**config.mk**
```make
export PLATFORM = asap7
export DESIGN_NAME = bus_datapath_gen_flat
export DESIGN_NICKNAME = d
export VERILOG_FILES = /design/src/rtl/bus_datapath_gen_if.sv /design/src/rtl/bus_datapath_gen.sv /design/src/flat_wrapper.sv
export SDC_FILE = /design/constraint.sdc
export NUM_CORES = 2
export LEC_CHECK = 0
export BUFFER_PORTS_ARGS = -buffer_cell BUFx2_ASAP7_75t_R
export CAP_MARGIN = 20
export CELL_PAD_IN_SITES_DETAIL_PLACEMENT = 0
export CELL_PAD_IN_SITES_GLOBAL_PLACEMENT = 1
export CORE_MARGIN = 1
export CORE_UTILIZATION = 48
export CORNER = TC
export CTS_CLUSTER_DIAMETER = 30
export CTS_CLUSTER_SIZE = 12
export DETAILED_ROUTE_END_ITERATION = 16
export PLACE_DENSITY = 0.95
export SLEW_MARGIN = 10
export SYNTH_ARGS = -nofsm -noshare
export SYNTH_HDL_FRONTEND = slang
export SYNTH_SLANG_ARGS = --single-unit
```
**constraint.sdc**
```tcl
# times in ps, capacitances in fF
create_clock -name clk -period 2850 [get_ports clk]
set_clock_uncertainty 5 [all_clocks]
set_input_delay 0 -clock clk [delete_from_list [all_inputs] [get_ports clk]]
set_output_delay 0 -clock clk [all_outputs]
set_load 1 [all_outputs]
```
**src/rtl/bus_datapath_gen_if.sv**
```systemverilog
// -----------------------------------------------------------------------------
// bus_datapath_gen_if
//
// Purpose: bundles the control-step and memory-side signals of the parametrised
// single-bus datapath. The control sequencer and memory interface drive it as
// master. The datapath core consumes it as slave.
//
// Parameters:
//   WIDTH  data / bus width in bits
//   NREGS  number of general registers
//
// Signals (direction as seen from the slave / datapath):
//   Mdatain     in   WIDTH        memory read data
//   MemReady    in   1            memory data valid
//   Read        in   1            with MDRin: select memory as MDR source
//   MDRin       in   1            MDR load enable
//   MDRout      in   1            MDR drives bus
//   Rin         in   NREGS        per-register load enable, from bus
//   Rout        in   NREGS        per-register bus drive enable
//   ExtIn       in   WIDTH        external bus value
//   ExtOut      in   1            ExtIn drives bus
//   BusMuxOut   out  WIDTH        current bus value (combinational)
//   RegView     out  NREGS*WIDTH  all registers, R0 in the low WIDTH bits
//   MDRq        out  WIDTH        MDR contents
//   MemBusy     out  1            memory read in progress
//   Done        out  1            one-cycle pulse, MDR loaded from memory
//   MemErr      out  1            sticky, memory read timed out
//   BusConflict out  1            sticky, more than one bus driver at an edge
// -----------------------------------------------------------------------------
interface bus_datapath_gen_if #(
    parameter int WIDTH = 32,
    parameter int NREGS = 16
);
    logic [WIDTH-1:0]       Mdatain;
    logic                   MemReady;
    logic                   Read;
    logic                   MDRin;
    logic                   MDRout;
    logic [NREGS-1:0]       Rin;
    logic [NREGS-1:0]       Rout;
    logic [WIDTH-1:0]       ExtIn;
    logic                   ExtOut;

    logic [WIDTH-1:0]       BusMuxOut;
    logic [NREGS*WIDTH-1:0] RegView;
    logic [WIDTH-1:0]       MDRq;
    logic                   MemBusy;
    logic                   Done;
    logic                   MemErr;
    logic                   BusConflict;

    // Sequencer / memory side
    modport master (
        output Mdatain, MemReady, Read, MDRin, MDRout, Rin, Rout, ExtIn, ExtOut,
        input  BusMuxOut, RegView, MDRq, MemBusy, Done, MemErr, BusConflict
    );

    // Datapath side
    modport slave (
        input  Mdatain, MemReady, Read, MDRin, MDRout, Rin, Rout, ExtIn, ExtOut,
        output BusMuxOut, RegView, MDRq, MemBusy, Done, MemErr, BusConflict
    );
endinterface

```
**src/rtl/bus_datapath_gen.sv**
```systemverilog
// -----------------------------------------------------------------------------
// bus_datapath_gen
//
// Purpose: parametrised single-bus datapath core. NREGS general registers and
// a memory data register (MDR) share one bus built by a priority multiplexer
// (Rout[0] highest, then higher Rout indices, then MDRout, then ExtOut).
// The MDR loads either from the bus in one edge or from memory through a
// two-state wait-state read handshake with a timeout abort.
//
// Parameters:
//   WIDTH    data / bus width in bits
//   NREGS    number of general registers (2..32)
//   TIMEOUT  maximum WAIT-state edges before a memory read aborts (>=1)
//
// Ports:
//   clk   in  rising-edge clock
//   rst   in  asynchronous, active-high clear
//   bus   bus_datapath_gen_if.slave, all control, data and status signals
// -----------------------------------------------------------------------------
module bus_datapath_gen #(
    parameter int WIDTH   = 32,
    parameter int NREGS   = 16,
    parameter int TIMEOUT = 15
) (
    input  logic                clk,
    input  logic                rst,
    bus_datapath_gen_if.slave   bus
);

    localparam int             CNT_W    = (TIMEOUT > 1) ? $clog2(TIMEOUT) : 1;
    localparam logic [CNT_W-1:0] CNT_LAST = CNT_W'(TIMEOUT - 1);
    localparam int             DRV_W    = NREGS + 2;

    typedef enum logic {
        S_IDLE = 1'b0,
        S_WAIT = 1'b1
    } state_t;

    logic [WIDTH-1:0] reg_q [NREGS];
    logic [WIDTH-1:0] reg_d [NREGS];
    logic [WIDTH-1:0] mdr_q, mdr_d;
    state_t           state_q, state_d;
    logic [CNT_W-1:0] cnt_q, cnt_d;
    logic             done_q, done_d;
    logic             err_q, err_d;
    logic             conf_q, conf_d;

    logic [WIDTH-1:0] bus_val;
    logic [DRV_W-1:0] drv;
    logic             multi_drv;

    // All bus drive enables, register enables in the low bits.
    assign drv = {bus.ExtOut, bus.MDRout, bus.Rout};

    // x & (x-1) clears the lowest set bit, so anything left means two or more drivers.
    assign multi_drv = |(drv & (drv - DRV_W'(1)));

    // Bus multiplexer: sources are applied from lowest to highest priority so
    // the last assignment that fires (the lowest enabled index) wins.
    always_comb begin
        bus_val = '0;
        if (bus.ExtOut) begin
            bus_val = bus.ExtIn;
        end
        if (bus.MDRout) begin
            bus_val = mdr_q;
        end
        for (int i = NREGS - 1; i >= 0; i--) begin
            if (bus.Rout[i]) begin
                bus_val = reg_q[i];
            end
        end
    end

    // General registers: each one independently captures the bus when its Rin bit is set.
    always_comb begin
        for (int i = 0; i < NREGS; i++) begin
            reg_d[i] = bus.Rin[i] ? bus_val : reg_q[i];
        end
    end

    // Memory-read FSM and MDR source selection. While a read is pending the
    // MDR ignores MDRin entirely. The counter tracks WAIT edges without
    // MemReady, and the edge that finds it at TIMEOUT-1 aborts the read.
    always_comb begin
        state_d = state_q;
        cnt_d   = cnt_q;
        mdr_d   = mdr_q;
        done_d  = 1'b0;
        err_d   = err_q;
        conf_d  = conf_q | multi_drv;

        case (state_q)
            S_IDLE: begin
                if (bus.MDRin) begin
                    if (bus.Read) begin
                        state_d = S_WAIT;
                        cnt_d   = '0;
                    end else begin
                        mdr_d = bus_val;
                    end
                end
            end
            S_WAIT: begin
                if (bus.MemReady) begin
                    mdr_d   = bus.Mdatain;
                    done_d  = 1'b1;
                    state_d = S_IDLE;
                end else if (cnt_q == CNT_LAST) begin
                    err_d   = 1'b1;
                    state_d = S_IDLE;
                end else begin
                    cnt_d = cnt_q + CNT_W'(1);
                end
            end
            default: begin
                state_d = S_IDLE;
            end
        endcase
    end

    // Register bank flops.
    always_ff @(posedge clk or posedge rst) begin
        if (rst) begin
            for (int i = 0; i < NREGS; i++) begin
                reg_q[i] <= '0;
            end
        end else begin
            for (int i = 0; i < NREGS; i++) begin
                reg_q[i] <= reg_d[i];
            end
        end
    end

    // MDR, FSM state and status flops.
    always_ff @(posedge clk or posedge rst) begin
        if (rst) begin
            mdr_q   <= '0;
            state_q <= S_IDLE;
            cnt_q   <= '0;
            done_q  <= 1'b0;
            err_q   <= 1'b0;
            conf_q  <= 1'b0;
        end else begin
            mdr_q   <= mdr_d;
            state_q <= state_d;
            cnt_q   <= cnt_d;
            done_q  <= done_d;
            err_q   <= err_d;
            conf_q  <= conf_d;
        end
    end

    // Flattened register view, R0 in the least significant slice.
    for (genvar g = 0; g < NREGS; g++) begin : g_view
        assign bus.RegView[g*WIDTH +: WIDTH] = reg_q[g];
    end

    assign bus.BusMuxOut   = bus_val;
    assign bus.MDRq        = mdr_q;
    assign bus.MemBusy     = (state_q == S_WAIT);
    assign bus.Done        = done_q;
    assign bus.MemErr      = err_q;
    assign bus.BusConflict = conf_q;

endmodule

```
**src/flat_wrapper.sv**
```systemverilog
// flat-port wrapper written by rule: the top's interface ports become plain ports
module bus_datapath_gen_flat 
#(
    parameter int WIDTH   = 32,
    parameter int NREGS   = 16,
    parameter int TIMEOUT = 15
)
  (clk, rst, bus_Mdatain, bus_MemReady, bus_Read, bus_MDRin, bus_MDRout, bus_Rin, bus_Rout, bus_ExtIn, bus_ExtOut, bus_BusMuxOut, bus_RegView, bus_MDRq, bus_MemBusy, bus_Done, bus_MemErr, bus_BusConflict);
  bus_datapath_gen_if #(.WIDTH(WIDTH), .NREGS(NREGS)) bus_i ();
  input  logic clk;
  input  logic rst;
  input wire logic [$bits(bus_i.Mdatain)-1:0] bus_Mdatain;
  input wire logic [$bits(bus_i.MemReady)-1:0] bus_MemReady;
  input wire logic [$bits(bus_i.Read)-1:0] bus_Read;
  input wire logic [$bits(bus_i.MDRin)-1:0] bus_MDRin;
  input wire logic [$bits(bus_i.MDRout)-1:0] bus_MDRout;
  input wire logic [$bits(bus_i.Rin)-1:0] bus_Rin;
  input wire logic [$bits(bus_i.Rout)-1:0] bus_Rout;
  input wire logic [$bits(bus_i.ExtIn)-1:0] bus_ExtIn;
  input wire logic [$bits(bus_i.ExtOut)-1:0] bus_ExtOut;
  output wire logic [$bits(bus_i.BusMuxOut)-1:0] bus_BusMuxOut;
  output wire logic [$bits(bus_i.RegView)-1:0] bus_RegView;
  output wire logic [$bits(bus_i.MDRq)-1:0] bus_MDRq;
  output wire logic [$bits(bus_i.MemBusy)-1:0] bus_MemBusy;
  output wire logic [$bits(bus_i.Done)-1:0] bus_Done;
  output wire logic [$bits(bus_i.MemErr)-1:0] bus_MemErr;
  output wire logic [$bits(bus_i.BusConflict)-1:0] bus_BusConflict;
  assign bus_i.Mdatain = bus_Mdatain;
  assign bus_i.MemReady = bus_MemReady;
  assign bus_i.Read = bus_Read;
  assign bus_i.MDRin = bus_MDRin;
  assign bus_i.MDRout = bus_MDRout;
  assign bus_i.Rin = bus_Rin;
  assign bus_i.Rout = bus_Rout;
  assign bus_i.ExtIn = bus_ExtIn;
  assign bus_i.ExtOut = bus_ExtOut;
  assign bus_BusMuxOut = bus_i.BusMuxOut;
  assign bus_RegView = bus_i.RegView;
  assign bus_MDRq = bus_i.MDRq;
  assign bus_MemBusy = bus_i.MemBusy;
  assign bus_Done = bus_i.Done;
  assign bus_MemErr = bus_i.MemErr;
  assign bus_BusConflict = bus_i.BusConflict;
  bus_datapath_gen #(.WIDTH(WIDTH), .NREGS(NREGS), .TIMEOUT(TIMEOUT)) u_core (.clk(clk), .rst(rst), .bus(bus_i));
endmodule
```
Word level (Yosys, flattened, before mapping)
Cells that the tools add are included.

operators by class
  eq/ne operators = 7
  multiplexer cells = 34
  bitwise logic cells = 4
  reduce and logical (&&, ||, !) cells = 4
  add/subtract/negate cells = 2

operator list
  operator                 count
  $mux W32                 21
  $pmux W32 S2             1
  $and A18 B18 Y18         1
  $reduce_or A18 Y1        1
  $sub A18 B1 Y18 const B  1
  $mux W4                  4
  $ne A2 B2 Y1 const B     6
  $pmux W4 S2              1
  $mux W1                  6
  $reduce_and A3 Y1        2
  $add A4 B1 Y4 const B    1
  $eq A4 B4 Y1 const B     1
  $reduce_and A4 Y1        1
  $not A1 Y1               2
  $pmux W1 S2              1
  $or A1 B1 Y1             1

storage, ports and cells
  bits in registers = 552
  word-level logic and storage cells = 73

Longest topological paths before layout
  word-level depth = 21
  gate-level depth with buffers = 12
  mapped depth without buffers = 7

Least setup slack after synthesis
Ideal clock, no wire load.

  path type = register to register
  start = reg u_core.reg_q, in the netlist u_core.bus.RegView[287]
  end = reg u_core.reg_q, in the netlist u_core.bus.RegView[127]
  arrival = 288.9 ps
  path slack = 2530.6 ps
  cell stages (with the launch flop) = 9
  buffers on the path = 2
  cells stage by stage = DFFASRHQNx1 > OR3x1 > OA211x2 > AO221x1 > AO22x1 > OA21x2 > BUFx2 > BUFx3 > AOI21x1

on the way
  cells in the longest elaborated chain, start to end = 9

ends and longest elaborated chain
  what                               line                     source
  from (decl)                        bus_datapath_gen.sv:39   logic [WIDTH-1:0] reg_q [NREGS];
  from (signal, indexed assignment)  bus_datapath_gen.sv:130  reg_q[i] <= reg_d[i];
  $mux W32 (9 in series)             bus_datapath_gen.sv:69   if (bus.Rout[i]) begin

No other way between the ends.
A chain may end at the register's enable or synchronous reset.

Worst setup path after layout
  start = reg u_core.state_q (netlist: u_core.bus.MemBusy)
  end = reg u_core.mdr_q[0] (netlist: u_core.bus.MDRq[0])

on the way
  cells in the longest elaborated chain, start to end = 3

ends and longest elaborated chain
  what                         line                     source
  from (decl)                  bus_datapath_gen.sv:42   state_t state_q, state_d;
  from (signal assigned)       bus_datapath_gen.sv:146  state_q <= state_d;
  $not A1 Y1                   bus_datapath_gen.sv:93   case (state_q)
  $ne A2 B2 Y1 (no line)       --
  $reduce_and A3 Y1 (no line)  --
  to (signal assigned)         bus_datapath_gen.sv:145  mdr_q <= mdr_d;
  to (decl)                    bus_datapath_gen.sv:41   logic [WIDTH-1:0] mdr_q, mdr_d;

Several ways; a longest one is shown, not always the timed one.

==> metrics.txt <==
I/O pins approximately 700; Die Y roughly 33 um; vias roughly 39000; fin crit period roughly 570 ps; worst path required time between 2000 and 3000 ps; fin. max-slew vios 0; CTS H-tree depth 2; worst hold path class input pin to register; setup slack after layout between 2000 and 2500 ps; Setup crit start kind register; remaining antenna violation count 0; vias per cell slightly below 8; DRT Wirelength between 15 and 20 mm; ANT cells 0; die area approximately 0.0011 mm^2; Leakage 383 nW; area grow syn2layout 21.1%; pre-CTS WS between 2000 and 2500 ps; Initial Utilization 0.486; first-pass GRT wire length about 22 mm; post-cts sizing count 0; Final setup viols 0; Util after Layout 0.588; M4 wire length about 2.4 mm; Initial DRT Pass Iterations 5; Hold Path Sink u_core.bus.RegView[90]; power density over cell area between 1000 and 1500 mW/mm^2; GP Congestion around 0.67; Fmax between 1500 and 2000 MHz; CTS Sinks 552; Longest Clk Path Bufs 3; crit path DAT roughly 640 ps; routed len/inst between 3 and 4 um; outcome finished, final reports clean; largest net degree at the start of global routing between 100 and 150; TritonCTS clock tree done; DR WL M3 between 7 and 8 mm; Final #Nets 4759; FF-to-FF path depth 8; Clock Pin Slew Worst Setup and Hold Paths 14 ps; Hold WS around 3.6 ps; Syn Area/Cell 0.134 um^2; Hold Vio Cnt, Final 0; R2R Path End u_core.bus.MDRq[0]; most common cell after layout, fill and taps aside BUFx2; Mapped Area 455 um^2; grt total ovfl 0; Yosys Warn Count 1; hpwl dp 11.5 mm; Post-Syn Instances ~3400; VDD IR-drop max ~0.55 mV; CTS buffer count between 50 and 60; Seq/Total Area, Yosys 0.459; M2 WL approximately 4.6 mm; IO Port Bufs about 680; R2R Setup Slk ~2300 ps; worst-path fanout max 32; CP Capture Type register; root cell of the clock tree BUFx8; total power about 0.74 mW; num rows 113; part of the cycle the worst path needs 0.199; Max-slew headroom 0.145; DR iter-0 viols approximately 1200; clock latency on the worst-skew pair 105 ps; Total Routing Usage GR 0.167; max-cap violations 0; Final TNS setup 0 ps; non-filler instance count after layout ~4900; Distinct cells, synth 31; RSZ-0062 raised after global routing false; leading cell types in the layout, fill and taps excluded BUFx2 (909), INVx1 (619), DFFASRHQNx1 (552), TIEHIx1 (552), AOI21x1 (471); Die X 32.8 um; HP Start bus_Rin[2]; vias in the first global route approximately 34000; Placed Cells approximately 4700; Core Footprint roughly 940 um^2; Post-Layout Inst Area between 500 and 600 um^2; DRC 0; path type of the worst setup path register to register; Hold Path Depth 5; Worst-Margin Slew 274 ps; share of layout cells above drive strength 1 0.367; RR Startpoint u_core.bus.MemBusy; placed cell areas between 500 and 600 um^2; #FFs+latches synth between 500 and 600
-- sequential cells by signal (all words and copies together) (netlist names) --
| register | count |
|---|---|
| u_core.bus.Done | 1 |
| u_core.bus.RegView | 512 |
| u_core.bus.MemBusy | 1 |
| u_core.bus.MDRq | 32 |
| u_core.bus.BusConflict | 1 |
| u_core.cnt_q | 4 |
| u_core.bus.MemErr | 1 |
-- report_power, final --
| group | internal, mW | total (mW) | switching, mW |
|---|---|---|---|
| sequential | 0.254 | 0.288 | 0.0339 |
| clock | 0.121 | 0.209 | 0.0887 |
| combinational | 0.108 | 0.243 | 0.134 |
-- cell families after synthesis --
kind of cell    Yosys count  share of synthesized area
compound gates         1095                      0.269
buf+inv                 910                      0.111
simple gates            827                      0.160
flops                   552                      0.459
fa+ha+maj                 3                   0.000864
other cells               1                  0.0000960
-- cells in the mapped netlist, drive strengths merged --
| library cell | count | share of area |
|---|---|---|
| AND2 | 421 | 0.081 |
| AOI21 | 471 | 0.12 |
| AO21 | 246 | 0.047 |
| MAJ | 3 | 0.00086 |
| AND4 | 11 | 0.0025 |
| OA21 | 126 | 0.028 |
| AND3 | 63 | 0.012 |
| AND5 | 1 | 0.00026 |
| AO222 | 1 | 0.00038 |
| OA22 | 2 | 0.00064 |
| AO22 | 17 | 0.0049 |
| INV | 625 | 0.060 |
| OR2 | 24 | 0.0046 |
| OR4 | 8 | 0.0018 |
| BUF | 285 | 0.050 |
| AO221 | 59 | 0.019 |
| AOI211 | 5 | 0.0019 |
| OR3 | 202 | 0.039 |
| NAND2 | 10 | 0.0019 |
| OR5 | 1 | 0.00026 |
| OA31 | 5 | 0.0024 |
| DFFASRHQN | 552 | 0.46 |
| NOR2 | 86 | 0.017 |
| TIEHI | 1 | 0.000096 |
| OAI21 | 30 | 0.0077 |
| OA211 | 121 | 0.031 |
| AOI221 | 12 | 0.0054 |
-- per-layer routing --
metal,vias to the layer above,part of all wire,track usage
M1,12900,-,-
M2,21300,0.30,0.365
M3,3908,0.50,0.353
M4,590,0.15,0.0522
M5,26,0.049,0.0485
M6,4,0.0021,0.00115
M7,-,0.00058,0
-- critical path, stage by stage, from the launching register on --
cell	delay, ps
DFFASRHQNx1	156
INVx1	148
AND2x2	64
NOR2x1	13
BUFx3	56
AOI21x1	23
BUFx2	26
OAI21x1	8
BUFx2	23
-- worst max-delay path by stage --
stage,start,to,slack [ps],cells after the start
finish,u_core.bus.MemBusy,u_core.bus.MDRq[0],2281,8
floorplan,rst,u_core.bus.BusConflict,1302,1
CTS,u_core.bus.MemBusy,u_core.bus.MDRq[19],2308,8
global route,u_core.bus.MemBusy,u_core.bus.MDRq[15],2274,8
detailed placement,u_core.bus.MemBusy,u_core.bus.MDRq[11],2342,5
global placement,bus_Rout[7],bus_BusMuxOut[17],2337,9
-- area by class of cell --
cell class / instances / area, um^2
Fill cell: 5087 / 386
Sequential cell: 552 / 209
Multi-Input combinational cell: 1925 / 196
Timing Repair Buffer: 949 / 70.2
Inverter: 625 / 27.5
Tie cell: 552 / 24.1
Clock buffer: 53 / 16.3
Tap cell: 283 / 8.25
-- what timing repair did --
action	in CTS	in global routing
setup buffers	0	0
hold endpoints to repair	624	0
hold buffers	227	0
No activity file was read; power rests on OpenSTA's default activity.
